==> src/rtl/sys_arr_pkg.sv <==
// sys_arr_pkg: shared array geometry defaults and the tile sequencer state type.
//   N  - array rows/cols (power of 2, >= 2)
//   DW - element width in bits
package sys_arr_pkg;
    localparam int N  = 4;
    localparam int DW = 8;
    typedef enum logic [1:0] {IDLE, LOAD_W, WAIT_SPACE, LOAD_IN} seq_state_t;
endpackage

==> src/rtl/sys_arr_out_fifo.sv <==
// sys_arr_out_fifo: synchronous FIFO for drained array rows.
//   clk, rst        clock, synchronous active-high reset
//   push, push_data write request and word (dropped when full and not popping)
//   pop, pop_data   read request (ignored when empty) and head word
//   full, empty     occupancy flags
//   count           number of stored words
module sys_arr_out_fifo #(
    parameter int W = 8,
    parameter int DEPTH = 8,
    localparam int AW = DEPTH > 1 ? $clog2(DEPTH) : 1,
    localparam int CW = $clog2(DEPTH + 1)
) (
    input  logic          clk,
    input  logic          rst,
    input  logic          push,
    input  logic [W-1:0]  push_data,
    input  logic          pop,
    output logic [W-1:0]  pop_data,
    output logic          full,
    output logic          empty,
    output logic [CW-1:0] count
);
    logic [W-1:0]  mem [DEPTH];
    logic [AW-1:0] wp, rp;
    logic          do_push, do_pop;

    assign full     = count == CW'(DEPTH);
    assign empty    = count == '0;
    assign do_pop   = pop & ~empty;
    // A pop frees the head slot in the same cycle, so a full FIFO can still accept.
    assign do_push  = push & (~full | do_pop);
    assign pop_data = mem[rp];

    always_ff @(posedge clk)
        if (do_push) mem[wp] <= push_data;

    always_ff @(posedge clk) begin
        if (rst) begin
            wp    <= '0;
            rp    <= '0;
            count <= '0;
        end else begin
            if (do_push) wp <= wp == AW'(DEPTH - 1) ? '0 : wp + 1'b1;
            if (do_pop) rp <= rp == AW'(DEPTH - 1) ? '0 : rp + 1'b1;
            count <= count + CW'(do_push) - CW'(do_pop);
        end
    end
endmodule

==> src/rtl/sys_arr_tile_sequencer.sv <==
// sys_arr_tile_sequencer: sequences weight/input/partial-sum rows onto the systolic array and buffers results.
//   cmd_*       tile command handshake with reuse-weights and use-partials mode bits
//   wt_*/in_*/ps_* row stream handshakes
//   weight_en, input_en, partial_en, row_in_en, row_ps_en, array_in, array_in_partials: registered array drive
//   drained, fifo_has_space, out_en, row_out, array_output: array status and drained rows
//   res_*       result row stream out of the internal FIFO
//   busy        tile in progress, GEMM outstanding or results pending
//   err_overflow sticky: a drained row arrived with the FIFO full and no pop
module sys_arr_tile_sequencer #(
    parameter int N = sys_arr_pkg::N,
    parameter int DW = sys_arr_pkg::DW,
    parameter int OUT_DEPTH = 2 * N,
    parameter int MAX_GEMM = 4,
    localparam int RW = $clog2(N),
    localparam int CW = $clog2(OUT_DEPTH + 1),
    localparam int OW = $clog2(MAX_GEMM + 1)
) (
    input  logic            clk,
    input  logic            rst,
    input  logic            cmd_valid,
    output logic            cmd_ready,
    input  logic            cmd_reuse_w,
    input  logic            cmd_use_ps,
    input  logic            wt_valid,
    output logic            wt_ready,
    input  logic [DW*N-1:0] wt_data,
    input  logic            in_valid,
    output logic            in_ready,
    input  logic [DW*N-1:0] in_data,
    input  logic            ps_valid,
    output logic            ps_ready,
    input  logic [DW*N-1:0] ps_data,
    output logic            weight_en,
    output logic            input_en,
    output logic            partial_en,
    output logic [RW-1:0]   row_in_en,
    output logic [RW-1:0]   row_ps_en,
    output logic [DW*N-1:0] array_in,
    output logic [DW*N-1:0] array_in_partials,
    input  logic            drained,
    input  logic            fifo_has_space,
    input  logic            out_en,
    input  logic [RW-1:0]   row_out,
    input  logic [DW*N-1:0] array_output,
    output logic            res_valid,
    input  logic            res_ready,
    output logic [DW*N-1:0] res_data,
    output logic [RW-1:0]   res_row,
    output logic            res_last,
    output logic            busy,
    output logic            err_overflow
);
    import sys_arr_pkg::*;

    seq_state_t         state;
    logic [RW-1:0]      row;
    logic               use_ps;
    logic [OW-1:0]      outstanding;
    logic [CW-1:0]      credits;
    logic               full, empty;
    logic [CW-1:0]      fifo_count;
    logic [RW+DW*N-1:0] fifo_data;
    logic               beat_w, beat_in, last_row, advance, pop, cap, done_gemm;
    logic               unused_ok;

    assign last_row  = row == RW'(N - 1);
    assign cmd_ready = state == IDLE;
    assign wt_ready  = state == LOAD_W;
    assign beat_w    = wt_ready & wt_valid;
    assign beat_in   = (state == LOAD_IN) & in_valid & (~use_ps | ps_valid);
    assign in_ready  = beat_in;
    assign ps_ready  = beat_in & use_ps;
    // Result space is reserved per tile before inputs flow, so a drained tile always fits.
    assign advance   = (state == WAIT_SPACE) & fifo_has_space & (credits >= CW'(N))
                     & (outstanding < OW'(MAX_GEMM));
    assign res_valid = ~empty;
    assign pop       = res_ready & ~empty;
    assign cap       = out_en & (~full | pop);
    assign done_gemm = cap & (row_out == RW'(N - 1));
    assign res_data  = res_valid ? fifo_data[DW*N-1:0] : '0;
    assign res_row   = res_valid ? fifo_data[RW+DW*N-1 -: RW] : '0;
    assign res_last  = res_valid & (res_row == RW'(N - 1));
    assign busy      = (state != IDLE) | (outstanding != '0) | ~empty;
    // Array drain status is informational only; new tiles are never gated on it.
    assign unused_ok = ^{drained, fifo_count};

    sys_arr_out_fifo #(.W(RW + DW*N), .DEPTH(OUT_DEPTH)) u_fifo (
        .clk(clk),
        .rst(rst),
        .push(out_en),
        .push_data({row_out, array_output}),
        .pop(pop),
        .pop_data(fifo_data),
        .full(full),
        .empty(empty),
        .count(fifo_count)
    );

    always_ff @(posedge clk) begin
        if (rst) begin
            state             <= IDLE;
            row               <= '0;
            use_ps            <= 1'b0;
            outstanding       <= '0;
            credits           <= CW'(OUT_DEPTH);
            err_overflow      <= 1'b0;
            weight_en         <= 1'b0;
            input_en          <= 1'b0;
            partial_en        <= 1'b0;
            row_in_en         <= '0;
            row_ps_en         <= '0;
            array_in          <= '0;
            array_in_partials <= '0;
        end else begin
            weight_en  <= beat_w;
            input_en   <= beat_in;
            partial_en <= beat_in & use_ps;
            if (beat_w | beat_in) begin
                row_in_en <= row;
                array_in  <= beat_w ? wt_data : in_data;
                row       <= row + 1'b1;
            end
            if (beat_in & use_ps) begin
                row_ps_en         <= row;
                array_in_partials <= ps_data;
            end
            outstanding <= outstanding + OW'(beat_in & last_row) - OW'(done_gemm);
            credits     <= credits - (advance ? CW'(N) : CW'(0)) + CW'(pop);
            if (out_en & full & ~pop) err_overflow <= 1'b1;
            case (state)
                IDLE: if (cmd_valid) begin
                    use_ps <= cmd_use_ps;
                    state  <= cmd_reuse_w ? WAIT_SPACE : LOAD_W;
                end
                LOAD_W:     if (beat_w & last_row) state <= WAIT_SPACE;
                WAIT_SPACE: if (advance) state <= LOAD_IN;
                LOAD_IN:    if (beat_in & last_row) state <= IDLE;
                default:    state <= IDLE;
            endcase
        end
    end
endmodule
==> config.mk <==
export PLATFORM = asap7
export DESIGN_NAME = sys_arr_tile_sequencer
export DESIGN_NICKNAME = d
export VERILOG_FILES = /design/src/rtl/sys_arr_pkg.sv /design/src/rtl/sys_arr_out_fifo.sv /design/src/rtl/sys_arr_tile_sequencer.sv
export SDC_FILE = /design/constraint.sdc
export NUM_CORES = 1
export LEC_CHECK = 0
export ABC_CLOCK_PERIOD_IN_PS = 770
export BUFFER_PORTS_ARGS = -buffer_cell BUFx4_ASAP7_75t_R
export CELL_PAD_IN_SITES_DETAIL_PLACEMENT = 1
export CELL_PAD_IN_SITES_GLOBAL_PLACEMENT = 1
export CORE_UTILIZATION = 30
export CORNER = BC
export DETAILED_ROUTE_END_ITERATION = 8
export GPL_TIMING_DRIVEN = 0
export PLACE_DENSITY = 0.59
export SYNTH_ARGS = -nofsm -noshare
export SYNTH_HDL_FRONTEND = slang
export SYNTH_SLANG_ARGS = --single-unit
==> constraint.sdc <==
# times in ps, capacitances in fF
create_clock -name clk -period 770 [get_ports clk]
set_clock_uncertainty 20 [all_clocks]
set_input_delay 38.5 -clock clk [delete_from_list [all_inputs] [get_ports clk]]
set_output_delay 38.5 -clock clk [all_outputs]
set_load 0.5 [all_outputs]
After elaboration in Yosys (flattened, before gate mapping). Memory sizes are Yosys's and may differ from the RTL's. A register that Yosys moved wholly into a read port is not among the register bits. Index checks and enable logic that the tools add are counted.

$add $sub $neg: 9. Order comparisons: 2. Equal/unequal tests: 13. Muxes and demuxes: 16. Bitwise gates (word level): 28. Reduce and logical (&&, ||, !) cells: 6.

Operator list (number): $mux 32 (2); $and 1x1->1 (18); $mux 3 (5); $mux 2 (6); $eq 2x2->1 const B (5); $add 4x1->4 (2); $pmux 2 s4 (1); $add 3x1->3 const B (2); $eq 3x3->1 const B (2); $or 1x1->1 (6); $eq 4x4->1 const B (1); $ge 4x3->1 const B (1); $logic_not 4->1 (1); $ne 2x1->1 const B (2); $ne 2x2->1 const B (2); $not 1->1 (4); $reduce_and 4->1 (1); $sub 4x1->4 (1); $sub 4x3->4 (1); $add 3x1->3 (1); $lt 3x3->1 const B (1); $reduce_bool 3->1 (1); $sub 3x1->3 (1); $add 2x1->2 const B (1); other kinds (5) (6).

Register bits: 94. Memory bits (writable): 272. Bits of input ports: 142. Output and inout bits: 113. Logic and storage cells: 91. Memories kept: 1.

Memories: u_fifo.mem (words 8, width 34, rd ports 1, clocked after Yosys merged registers in 1, wr ports 1, line sys_arr_out_fifo.sv:23) `logic [W-1:0] mem [DEPTH];`.

Longest topological paths before layout. Gate-level depths: netlist (run 1).

Depth in word-level cells: 8. Depth in mapped cells: 10. Gate-level depth less buffers: 8.

Hierarchy. A second synthesis (run 1) with hierarchy kept.

Cells, all modules: 2102. Area, all modules: 255.340 sq um.

Modules (own cells, without submodules): sys_arr_out_fifo (times used 1, cells each 1616, area an instance 194.862 sq um, seq. area each 83.106 sq um); sys_arr_tile_sequencer (times used 1, cells each 486, area an instance 60.478 sq um, seq. area each 24.494 sq um).

Least setup slack after synthesis (run 1). Ideal clock, no wire load.

Path type: reg-to-reg. Start point: register row[1]. End point: register outstanding[2]. Setup time: 15.0 ps. Arrival time: 217.4 ps. Data required time: 735.0 ps. Slack: 517.5 ps. Cell stages (with the launch flop): 9. Path buffers: 0. Period minus slack after synthesis: 252.5 ps. Cell sequence: DFFHQNx1 OR2x2 OR4x1 XOR2x2 NOR2x1 FAx1 XNOR2x2 XNOR2x2 AND2x2.

Word-level cells in the longest chain between the ends: 4.

Ends and longest elaborated chain: from (decl) (line sys_arr_tile_sequencer.sv:56) `logic [RW-1:0] row;`; from (signal assigned) (line sys_arr_tile_sequencer.sv:121) `row <= row + 1'b1;`; $eq 2x2->1 (line sys_arr_tile_sequencer.sv:66) `assign last_row = row == RW'(N - 1);`; $and 1x1->1 (line sys_arr_tile_sequencer.sv:127) `outstanding <= outstanding + OW'(beat_in & last_row) - OW'(done_gemm);`; $add 3x1->3 (line sys_arr_tile_sequencer.sv:127); $sub 3x1->3 (line sys_arr_tile_sequencer.sv:127); to (signal assigned) (line sys_arr_tile_sequencer.sv:127); to (decl) (line sys_arr_tile_sequencer.sv:58) `logic [OW-1:0] outstanding;`.

Every way passes these cells. A chain may end at the register's enable or synchronous reset.

==> results.sh, run 1 <==
export IMPL_criticalPathCategory="reg2out"
export IMPL_synth_distinct_cells=32
export IMPL_fin_cells=2928
export IMPL_rows=106
export IMPL_cts_setup_buffers=0
export IMPL_holdBufCountCts=380
export IMPL_worst_ep_arrival_time_ps=307
export IMPL_first_pass_grt_wire_length_um=11300
export IMPL_cp_max_fo=10
export IMPL_drc=0
export IMPL_netSwitchingPower_uw=926
export IMPL_fin_area_um2=322
export IMPL_fill_cells=5099
export IMPL_fin_hold_ws_ps=4.91
export IMPL_synthTopCellsByArea="DFFHQNx1_ASAP7_75t_R 43%, NOR2x1_ASAP7_75t_R 8.6%, AO21x1_ASAP7_75t_R 7.8%"
export IMPL_fraction_of_post_synthesis_cell_area_in_the_top_cell_type_by_area=0.429
export IMPL_die_width_um=30.9
export IMPL_clkTransAtPathRegs_ps=14
export IMPL_clk_path_buf_depth=3
export IMPL_globalRoutem4Util=0.0286
export IMPL_route_antenna_remaining_nets=0
export IMPL_layout_area_overhead_vs_synth_pct=28.2
export IMPL_most_used_routing_layer="M2"
export IMPL_setup_violations_final=0
export IMPL_gp_routability_congestion=0.560
export IMPL_setup_worst_path_start_class="register"
export IMPL_detail_route_wl_per_cell_um=2.62
export IMPL_firstDrtPassIters=4
export IMPL_final_core_utilization=0.389
export IMPL_area_sequential_um2=108
export IMPL_synth_top_area_cell="DFFHQNx1_ASAP7_75t_R"
export IMPL_dp_worst_setup_slack_ps=480
export IMPL_final_net_count=2792
export IMPL_cts_made_buffers=22
export IMPL_mappedNetlistArea_um2=251
export IMPL_worstSetupEndpointType="output pin"
export IMPL_placedCellCount=2510
export IMPL_cts_htree_levels=1
export IMPL_p_comb_frac=0.396
export IMPL_outcome="finished, final reports clean"
export IMPL_dieArea_um2=956
export IMPL_drt_initial_drc_count=337
export IMPL_drt_vias_per_instance=6.84
export IMPL_syn_nets=2138
export IMPL_clock_power_share=0.198
export IMPL_synth_area_per_cell_um2=0.126
export IMPL_drv_max_cap_violation_count=0
export IMPL_setup_total_negative_slack_ps=0
export IMPL_pin_count=255
export IMPL_slew_viol_final=0
export IMPL_postRouteWirelength_um=7660
export IMPL_final_hold_viol_count=0
export IMPL_p_int_mw=2.16
export IMPL_power_switching_share=0.300
export IMPL_diodes=0
export IMPL_seq_area_frac_synth=0.429
export IMPL_tritoncts_num_sinks=369
export IMPL_ys_warn_count=1
export IMPL_achievable_frequency_mhz=2740
export IMPL_grt_total_usage=0.0942
export IMPL_hpwl_um=5290
export IMPL_static_leakage_nw=218
export IMPL_seq_power_share=0.406
export IMPL_number_of_vias_after_detailed_routing=20000
export IMPL_hp_class="in2reg"
export IMPL_final_layout_size_suffix_gt1_frac=0.476
export IMPL_groute_layer_m2_usage=0.214
export IMPL_setup_ws_ps=405
export IMPL_die_h_um=30.9
export IMPL_vdd_ir_drop_max_v=0.00251
export IMPL_critPathRequiredTime_ps=712
export IMPL_tritoncts_clock_tree="done"
export IMPL_post_synth_inst_count=1994
export IMPL_grt_pass1_vias=19500
export IMPL_totalPowerFinal_mw=3.08
export IMPL_design_core_area_um2=827
export IMPL_min_period_over_period=0.474
export IMPL_port_buffers=250
export IMPL_maxSlewHeadroom=0.738
export IMPL_clk_latency_ps=73
export IMPL_multi_input_area_um2=118
export IMPL_clk_root_buffer_cell="BUFx8_ASAP7_75t_R"
export IMPL_power_density_mw_per_mm2=9590
export IMPL_grt_max_degree=23
export IMPL_rsz_0062_raised_after_global_routing="no"
export IMPL_grt_ovfl_total=0
export IMPL_globalRoutem3Util=0.201
export IMPL_post_cts_resized=0
export IMPL_ys_seq_elements=369
export IMPL_worst_slew_pin_slew_ps=84.0
export IMPL_finalWorstPathRequiredPeriod_ps=365
export IMPL_start_util=0.303
export IMPL_post_dp_cell_area_um2=284
[cell families (layout without fill, tap and decap cells)]
group                    Yosys count  in the layout  synth area share
flip-flops                       369            369             0.429
XOR/XNOR                          14             14           0.00895
AND/OR/NAND/NOR                  652            652             0.230
AO/OA/AOI/OAI                    570            570             0.230
buffers and inverters            387           1055             0.101
adder cells (fa/ha/maj)            2              2           0.00163
[power by group through the flow]
stage	registers, mW	logic, mW	clock network [mW]
detailed placement	1.28	1.15	0
CTS	1.25	1.23	0.619
global route	1.26	1.28	0.639
finish	1.25	1.22	0.611
global placement	1.28	1.14	0
floorplan	1.26	0.887	0
[layout make-up]
cell class / count / area share
clock buffers: 34 / 0.0286
well taps: 266 / 0.0241
clock inverters: 4 / 0.00168
multi-input cells: 1238 / 0.367
repair buffers: 630 / 0.165
flip-flops and latches: 369 / 0.335
plain buffers: 158 / 0.0477
inverters: 229 / 0.0312
[cells in the final DEF (no fill, tap or decap), types with 3 or more instances in the layout]
master | synthesis | layout
AND2x2_ASAP7_75t_R | 87 | 87
AND3x1_ASAP7_75t_R | 45 | 45
AND4x1_ASAP7_75t_R | 10 | 10
AO21x1_ASAP7_75t_R | 224 | 224
AO21x2_ASAP7_75t_R | 89 | 89
AOI21x1_ASAP7_75t_R | 8 | 8
BUFx12_ASAP7_75t_R | 0 | 4
BUFx12f_ASAP7_75t_R | 9 | 9
BUFx16f_ASAP7_75t_R | 0 | 20
BUFx2_ASAP7_75t_R | 103 | 486
BUFx3_ASAP7_75t_R | 20 | 20
BUFx4_ASAP7_75t_R | 0 | 250
BUFx4f_ASAP7_75t_R | 2 | 4
BUFx6f_ASAP7_75t_R | 24 | 24
BUFx8_ASAP7_75t_R | 0 | 3
DFFHQNx1_ASAP7_75t_R | 369 | 369
INVx1_ASAP7_75t_R | 228 | 228
INVx3_ASAP7_75t_R | 0 | 3
NAND2x1_ASAP7_75t_R | 137 | 137
NOR2x1_ASAP7_75t_R | 248 | 248
OA211x2_ASAP7_75t_R | 167 | 167
OA21x2_ASAP7_75t_R | 75 | 75
OAI21x1_ASAP7_75t_R | 5 | 5
OR2x2_ASAP7_75t_R | 6 | 6
OR3x1_ASAP7_75t_R | 109 | 109
OR4x1_ASAP7_75t_R | 4 | 4
XNOR2x2_ASAP7_75t_R | 6 | 6
XOR2x2_ASAP7_75t_R | 8 | 8
[sequential cells by signal, indices dropped and copies added (netlist names), 3 cells and up, named ones only]
signal,flops
array_in_partials,32
u_fifo.rp,3
u_fifo.mem,272
outstanding,3
u_fifo.count,4
array_in,32
credits,4
u_fifo.wp,3
[synth_stat cells (all sizes together)]
cell type,count
OR3,110
AO32,1
AO21,313
AND3,45
INV,229
OAI21,5
NOR2,248
AND4,10
AND5,1
OA211,167
FA,2
AOI21,8
OA21,75
OR2,6
BUF,158
XNOR2,6
NAND2,137
OR5,2
NAND3,2
OR4,4
AND2,87
AO221,1
XOR2,8
DFFHQN,369
[path summary, 6_finish.rpt]
path / from / to / slack (ps) / depth (start not counted)
worst min register to register: u_fifo.rp[1] / register / 24 / 2
worst max register to register: u_fifo.count[1] / u_fifo.count[2] / 500 / 8
worst max-delay path: register / res_data[25] / 405 / 7
worst min-delay path: rst / outstanding[1] / 5 / 5
[layer usage]
layer	wire length (µm)	vias up
M3	3770	936
M4	637	125
M1	-	7845
M7	0	-
M6	0	0
M2	3130	11100
M5	122	0
[worst max-delay path, cell delays in order, from the launching register on]
cell                  delay, ps
DFFHQNx1_ASAP7_75t_R         60
INVx1_ASAP7_75t_R            19
BUFx2_ASAP7_75t_R            31
BUFx2_ASAP7_75t_R            31
OA211x2_ASAP7_75t_R          34
OR3x1_ASAP7_75t_R            22
AND3x1_ASAP7_75t_R           14
BUFx4_ASAP7_75t_R            18
No activity file was read; power rests on OpenSTA's default activity.
==> run 2, diff against run 1 <==
--- a/config.mk
+++ b/config.mk
@@ -5,7 +5,7 @@
 export SDC_FILE = /design/constraint.sdc
 export NUM_CORES = 1
 export LEC_CHECK = 0
-export ABC_CLOCK_PERIOD_IN_PS = 770
+export ABC_CLOCK_PERIOD_IN_PS = 290
 export BUFFER_PORTS_ARGS = -buffer_cell BUFx4_ASAP7_75t_R
 export CELL_PAD_IN_SITES_DETAIL_PLACEMENT = 1
 export CELL_PAD_IN_SITES_GLOBAL_PLACEMENT = 1
@@ -13,7 +13,7 @@
 export CORNER = BC
 export DETAILED_ROUTE_END_ITERATION = 8
 export GPL_TIMING_DRIVEN = 0
-export PLACE_DENSITY = 0.59
+export PLACE_DENSITY = 0.61
 export SYNTH_ARGS = -nofsm -noshare
 export SYNTH_HDL_FRONTEND = slang
 export SYNTH_SLANG_ARGS = --single-unit
==> constraint.sdc (replaced) <==
# times in ps, capacitances in fF
create_clock -name clk -period 290 [get_ports clk]
set_clock_uncertainty 20 [all_clocks]
set_input_delay 14.5 -clock clk [delete_from_list [all_inputs] [get_ports clk]]
set_output_delay 14.5 -clock clk [all_outputs]
set_load 0.5 [all_outputs]
==> results.sh, run 2 (same netlist as run 1, synthesis figures left out) <==
export IMPL_grt_pass1_vias=20600
export IMPL_cp_max_fo=10
export IMPL_clk_latency_ps=76
export IMPL_fin_area_um2=346
export IMPL_layout_commonest_cell="BUFx2_ASAP7_75t_R"
export IMPL_worst_ep_arrival_time_ps=272
export IMPL_postRouteWirelength_um=8620
export IMPL_number_of_vias_after_detailed_routing=21700
export IMPL_setup_violations_final=33
export IMPL_achievable_frequency_mhz=3260
export IMPL_setup_worst_path_start_class="register"
export IMPL_dieArea_um2=956
export IMPL_critPathRequiredTime_ps=256
export IMPL_fin_cells=3172
export IMPL_slew_viol_final=0
export IMPL_design_core_area_um2=827
export IMPL_setup_total_negative_slack_ps=-361
export IMPL_drv_max_cap_violation_count=0
export IMPL_tritoncts_clock_tree="done"
export IMPL_rows=106
export IMPL_clk_path_buf_depth=3
export IMPL_r2r_slack_ps=7
export IMPL_drc=0
export IMPL_wl_m2_um=3340
export IMPL_gp_routability_congestion=0.561
export IMPL_cts_made_buffers=23
export IMPL_firstDrtPassIters=4
export IMPL_routed_length_on_m4_um=737
export IMPL_failed_checks="setup timing"
export IMPL_cts_htree_levels=1
export IMPL_finalWorstPathRequiredPeriod_ps=307
export IMPL_diodes=0
export IMPL_grt_max_degree=24
export IMPL_min_period_over_period=1.06
export IMPL_rsz_0062_raised_after_global_routing="yes"
export IMPL_detail_route_wl_per_cell_um=2.72
export IMPL_layout_cells_most_common_list="660 x BUFx2_ASAP7_75t_R, 366 x DFFHQNx1_ASAP7_75t_R, 247 x NOR2x1_ASAP7_75t_R"
export IMPL_setup_ws_ps=-16.6
export IMPL_pin_count=255
export IMPL_static_leakage_nw=246
export IMPL_placedCellCount=2510
export IMPL_final_layout_size_suffix_gt1_frac=0.525
export IMPL_drt_vias_per_instance=6.84
export IMPL_clkTransAtPathRegs_ps=16
export IMPL_maxSlewHeadroom=0.811
export IMPL_largest_registers="u_fifo.mem x272, array_in x32, array_in_partials x32"
export IMPL_die_width_um=30.9
export IMPL_clk_root_buffer_cell="BUFx8_ASAP7_75t_R"
export IMPL_grt_ovfl_total=0
export IMPL_power_density_mw_per_mm2=25100
export IMPL_vdd_ir_drop_max_v=0.00760
export IMPL_post_dp_cell_area_um2=284
export IMPL_tritoncts_num_sinks=369
export IMPL_hpwl_um=5340
export IMPL_port_buffers=250
export IMPL_first_pass_grt_wire_length_um=12000
export IMPL_hp_class="in2reg"
export IMPL_detailroute_wirelength_m3_um=4390
export IMPL_final_net_count=3034
export IMPL_die_h_um=30.9
export IMPL_regMostFlops="u_fifo.mem"
export IMPL_outcome="finished with violations"
export IMPL_worst_slew_pin_slew_ps=60.6
export IMPL_start_util=0.303
export IMPL_flip_flop_count_of_the_largest_register_all_copies_and_words_added=272
export IMPL_fill_cells=5303
export IMPL_layout_area_overhead_vs_synth_pct=38.1
export IMPL_final_hold_viol_count=0
export IMPL_drt_initial_drc_count=276
export IMPL_worstSetupEndpointType="output pin"
export IMPL_criticalPathCategory="reg2out"
export IMPL_grt_total_usage=0.101
export IMPL_route_antenna_remaining_nets=0
run 2: cell count changes in the layout (fill, tap and decap cells not counted), moves of 3 or more:
| cell | before | now |
|---|---|---|
| BUFx6f_ASAP7_75t_R | 24 | 44 |
| DFFHQNx2_ASAP7_75t_R | 0 | 3 |
| BUFx4f_ASAP7_75t_R | 4 | 28 |
| AND3x2_ASAP7_75t_R | 0 | 3 |
| INVx6_ASAP7_75t_R | 0 | 4 |
| NAND2x1_ASAP7_75t_R | 137 | 134 |
| BUFx12f_ASAP7_75t_R | 9 | 30 |
| INVx1_ASAP7_75t_R | 228 | 224 |
| AND3x1_ASAP7_75t_R | 45 | 42 |
| DFFHQNx1_ASAP7_75t_R | 369 | 366 |
| BUFx2_ASAP7_75t_R | 486 | 660 |
| BUFx4_ASAP7_75t_R | 250 | 243 |
| BUFx3_ASAP7_75t_R | 20 | 29 |
| NAND2x2_ASAP7_75t_R | 0 | 3 |
run 2: where the power goes:
group / total [mW] / internal [mW] / switching [mW]
clock: 1.69 / 0.926 / 0.766
sequential: 3.33 / 2.90 / 0.428
combinational: 3.66 / 2.23 / 1.43
run 2: final timing paths:
path / startpoint / endpoint / cells past startpoint
worst max register to register: use_ps / array_in[12] / 11
worst min register to register: u_fifo.mem[7][24] / u_fifo.mem[7][24] / 2
worst min-delay path: wt_data[22] / array_in[22] / 7
worst max-delay path: register / res_data[9] / 8
run 2: layout make-up:
| class | count | area (µm²) | share of cell area |
|---|---|---|---|
| buffer | 156 | 19.6 | 0.0566 |
| clock buffer | 33 | 9.30 | 0.0269 |
| clock inverter | 8 | 1.04 | 0.00299 |
| inverter | 229 | 10.1 | 0.0292 |
| multi-input combinational | 1238 | 118 | 0.341 |
| sequential | 369 | 108 | 0.311 |
| tap | 266 | 7.76 | 0.0224 |
| timing repair buffer | 873 | 72.8 | 0.210 |
run 2: per-stage QoR:
| step | hold WS (ps) | power, mW | util | worst slack (ps) |
|---|---|---|---|---|
| 2_1_floorplan | -1.92 | 5.71 | - | 37.5 |
| 3_3_place_gp | 15.2 | 6.42 | 0.344 | 8.84 |
| 3_5_place_dp | 15.2 | 6.45 | 0.344 | 7.60 |
| 4_1_cts | -28.6 | 8.60 | 0.410 | -11.3 |
| 5_1_grt | -0.0957 | 8.92 | 0.419 | -25.5 |
| 6_report | 2.00 | 8.68 | 0.419 | -16.6 |
run 2: timing repair:
item                       in CTS  in global routing
hold buffers                  514                 89
setup endpoints to repair      38                 37
cloned                          9                  5
gates resized for setup       166                 19
hold endpoints to repair      358                 31
pin swaps                       5                 12
setup buffers                   5                  1
run 2: per-layer routing:
layer / vias up / share of wire / GRT usage
M1: 8332 / - / -
M2: 12100 / 0.39 / 0.222
M3: 1121 / 0.51 / 0.217
M4: 143 / 0.085 / 0.0320
M5: 0 / 0.018 / 0.0147
M6: 0 / 0 / 0
M7: - / 0 / 0
run 2: worst max-delay path: stages (launching register included):
cell	delay, ps
DFFHQNx1_ASAP7_75t_R	43
BUFx6f_ASAP7_75t_R	20
BUFx12f_ASAP7_75t_R	16
BUFx12f_ASAP7_75t_R	18
NAND2x1_ASAP7_75t_R	7
OA211x2_ASAP7_75t_R	27
OR3x1_ASAP7_75t_R	23
AND3x1_ASAP7_75t_R	14
BUFx4_ASAP7_75t_R	18
==> run 3, diff against run 2 <==
--- a/config.mk
+++ b/config.mk
@@ -5,7 +5,7 @@
 export SDC_FILE = /design/constraint.sdc
 export NUM_CORES = 1
 export LEC_CHECK = 0
-export ABC_CLOCK_PERIOD_IN_PS = 290
+export ABC_CLOCK_PERIOD_IN_PS = 360
 export BUFFER_PORTS_ARGS = -buffer_cell BUFx4_ASAP7_75t_R
 export CELL_PAD_IN_SITES_DETAIL_PLACEMENT = 1
 export CELL_PAD_IN_SITES_GLOBAL_PLACEMENT = 1
@@ -13,7 +13,7 @@
 export CORNER = BC
 export DETAILED_ROUTE_END_ITERATION = 8
 export GPL_TIMING_DRIVEN = 0
-export PLACE_DENSITY = 0.61
+export PLACE_DENSITY = 0.59
 export SYNTH_ARGS = -nofsm -noshare
 export SYNTH_HDL_FRONTEND = slang
 export SYNTH_SLANG_ARGS = --single-unit
==> constraint.sdc (replaced) <==
# times in ps, capacitances in fF
create_clock -name clk -period 360 [get_ports clk]
set_clock_uncertainty 20 [all_clocks]
set_input_delay 18 -clock clk [delete_from_list [all_inputs] [get_ports clk]]
set_output_delay 18 -clock clk [all_outputs]
set_load 0.5 [all_outputs]
==> results.sh, run 3 (same netlist as run 1, synthesis figures left out) <==
export IMPL_outcome="finished, final reports clean"
export IMPL_final_net_count=2981
export IMPL_worst_ep_arrival_time_ps=305
export IMPL_criticalPathCategory="reg2out"
export IMPL_clk_path_buf_depth=3
export IMPL_cp_max_fo=10
export IMPL_wl_m2_um=3220
export IMPL_post_dp_cell_area_um2=284
export IMPL_tritoncts_clock_tree="done"
export IMPL_achievable_frequency_mhz=2910
export IMPL_multi_input_area_um2=118
export IMPL_netSwitchingPower_mw=2.00
export IMPL_design_core_area_um2=827
export IMPL_cts_made_buffers=22
export IMPL_drt_vias_per_instance=6.72
export IMPL_pin_count=255
export IMPL_regMostFlops="u_fifo.mem"
export IMPL_setup_total_negative_slack_ps=0
export IMPL_totalPowerFinal_mw=6.64
export IMPL_hpwl_um=5290
export IMPL_grt_pass1_vias=20300
export IMPL_firstDrtPassIters=4
export IMPL_p_comb_frac=0.400
export IMPL_final_layout_size_suffix_gt1_frac=0.511
export IMPL_vdd_ir_drop_max_v=0.00539
export IMPL_grt_max_degree=23
export IMPL_rows=106
export IMPL_globalRoutem3Util=0.207
export IMPL_maxSlewHeadroom=0.739
export IMPL_grt_total_usage=0.0959
export IMPL_hp_class="in2reg"
export IMPL_seq_power_share=0.403
export IMPL_layout_commonest_cell="BUFx2_ASAP7_75t_R"
export IMPL_static_leakage_nw=229
export IMPL_dieArea_um2=956
export IMPL_largest_registers="u_fifo.mem x272, array_in x32, array_in_partials x32"
export IMPL_postRouteWirelength_um=8020
export IMPL_clk_latency_ps=72
export IMPL_die_h_um=30.9
export IMPL_critPathRequiredTime_ps=322
export IMPL_fill_cells=5242
export IMPL_regToRegStartpoint="u_fifo.count[1]"
export IMPL_p_int_mw=4.64
export IMPL_detail_route_wl_per_cell_um=2.57
export IMPL_globalRoutem4Util=0.0278
export IMPL_first_pass_grt_wire_length_um=11500
export IMPL_slew_viol_final=0
export IMPL_rsz_0062_raised_after_global_routing="no"
export IMPL_cts_htree_levels=1
export IMPL_drv_max_cap_violation_count=0
export IMPL_power_density_mw_per_mm2=19800
export IMPL_port_buffers=250
export IMPL_tritoncts_num_sinks=369
export IMPL_layout_area_overhead_vs_synth_pct=33.7
export IMPL_grt_ovfl_total=0
export IMPL_fin_cells=3117
export IMPL_hold_path_startpoint="array_output[3]"
export IMPL_whs_endpoint="u_fifo.mem[5][3]"
export IMPL_setup_ws_ps=16.7
export IMPL_diodes=0
export IMPL_setup_violations_final=0
export IMPL_groute_layer_m2_usage=0.215
export IMPL_area_sequential_um2=108
export IMPL_setup_worst_path_start_class="register"
export IMPL_most_used_routing_layer="M2"
export IMPL_worstSetupEndpointType="output pin"
export IMPL_min_period_over_period=0.954
export IMPL_clk_root_buffer_cell="BUFx8_ASAP7_75t_R"
export IMPL_clkTransAtPathRegs_ps=16
export IMPL_flip_flop_count_of_the_largest_register_all_copies_and_words_added=272
export IMPL_detailroute_wirelength_m3_um=4040
export IMPL_layout_cells_most_common_list="675 x BUFx2_ASAP7_75t_R, 368 x DFFHQNx1_ASAP7_75t_R, 250 x BUFx4_ASAP7_75t_R"
export IMPL_power_switching_share=0.301
export IMPL_critical_path_reg2reg_endpoint="u_fifo.count[2]"
export IMPL_drc=0
export IMPL_routed_length_on_m4_um=618
export IMPL_finalWorstPathRequiredPeriod_ps=343
export IMPL_placedCellCount=2510
export IMPL_final_hold_viol_count=0
export IMPL_r2r_slack_ps=90
export IMPL_gp_routability_congestion=0.560
export IMPL_drt_initial_drc_count=357
export IMPL_fin_area_um2=335
export IMPL_die_width_um=30.9
export IMPL_start_util=0.303
export IMPL_worst_slew_pin_slew_ps=83.6
export IMPL_worst_hold_path_num_cells=6
export IMPL_dp_worst_setup_slack_ps=83.2
export IMPL_number_of_vias_after_detailed_routing=21000
export IMPL_timing_reg2reg_worst_path_depth=8
export IMPL_route_antenna_remaining_nets=0
export IMPL_clock_power_share=0.197
==> run 3: changes by cell type in the layout (fill, tap and decap cells not counted), moves of 7 or more <==
cell and delta:
BUFx12f_ASAP7_75t_R -21, BUFx2_ASAP7_75t_R +15, BUFx3_ASAP7_75t_R -9, BUFx4_ASAP7_75t_R +7, BUFx4f_ASAP7_75t_R -24, BUFx6f_ASAP7_75t_R -20
==> run 3: cell type report <==
class,count,share of cell area
Tap cell,266,0.0231
Multi-Input combinational cell,1238,0.351
Sequential cell,369,0.321
Timing Repair Buffer,819,0.200
Clock buffer,34,0.0274
Clock inverter,4,0.00161
Inverter,229,0.0299
Buffer,158,0.0458
==> run 3: power by group through the flow <==
stage	sequential (mW)	clock, mW	combinational, mW
floorplan	2.70	0	1.90
global placement	2.73	0	2.44
detailed placement	2.73	0	2.47
CTS	2.68	1.32	2.64
global route	2.70	1.37	2.77
finish	2.68	1.31	2.65
==> run 3: worst max-delay path by stage <==
stage,cells past startpoint,to,slack (ps),from
after global placement,8,u_fifo.count[2],84,u_fifo.count[1]
after floorplan,8,outstanding[2],108,row[1]
final,8,res_data[0],17,register
after detailed placement,8,u_fifo.count[2],83,u_fifo.count[1]
after CTS,7,res_data[31],12,register
after global routing,8,res_data[3],8,register
==> run 3: through the flow <==
stage,util,hold WS (ps)
final,0.406,2.71
after floorplan,-,1.58
after global routing,0.406,0.108
after global placement,0.344,16.7
after CTS,0.401,-25.4
after detailed placement,0.344,16.6
==> run 3: metal layers <==
layer,part of all wire,up-vias
M1,-,8223
M2,0.40,11700
M3,0.50,921
M4,0.077,125
M5,0.017,0
M6,0,0
M7,0,-
==> run 3: worst max-delay path, cell delays in order, from the launching register on <==
cell and delay, ps:
DFFHQNx1_ASAP7_75t_R 36, BUFx2_ASAP7_75t_R 22, BUFx2_ASAP7_75t_R 32, BUFx2_ASAP7_75t_R 39, NAND2x1_ASAP7_75t_R 9, OA211x2_ASAP7_75t_R 29
OR3x1_ASAP7_75t_R 21, AND3x1_ASAP7_75t_R 17, BUFx4_ASAP7_75t_R 21
==> run 3: repair_timing <==
item | CTS | global route
endpoints found under the hold margin | 357 | 28
resized for setup | 0 | 1
setup buffers | 0 | 0
hold buffers | 512 | 57
setup endpoints to repair | 0 | 3
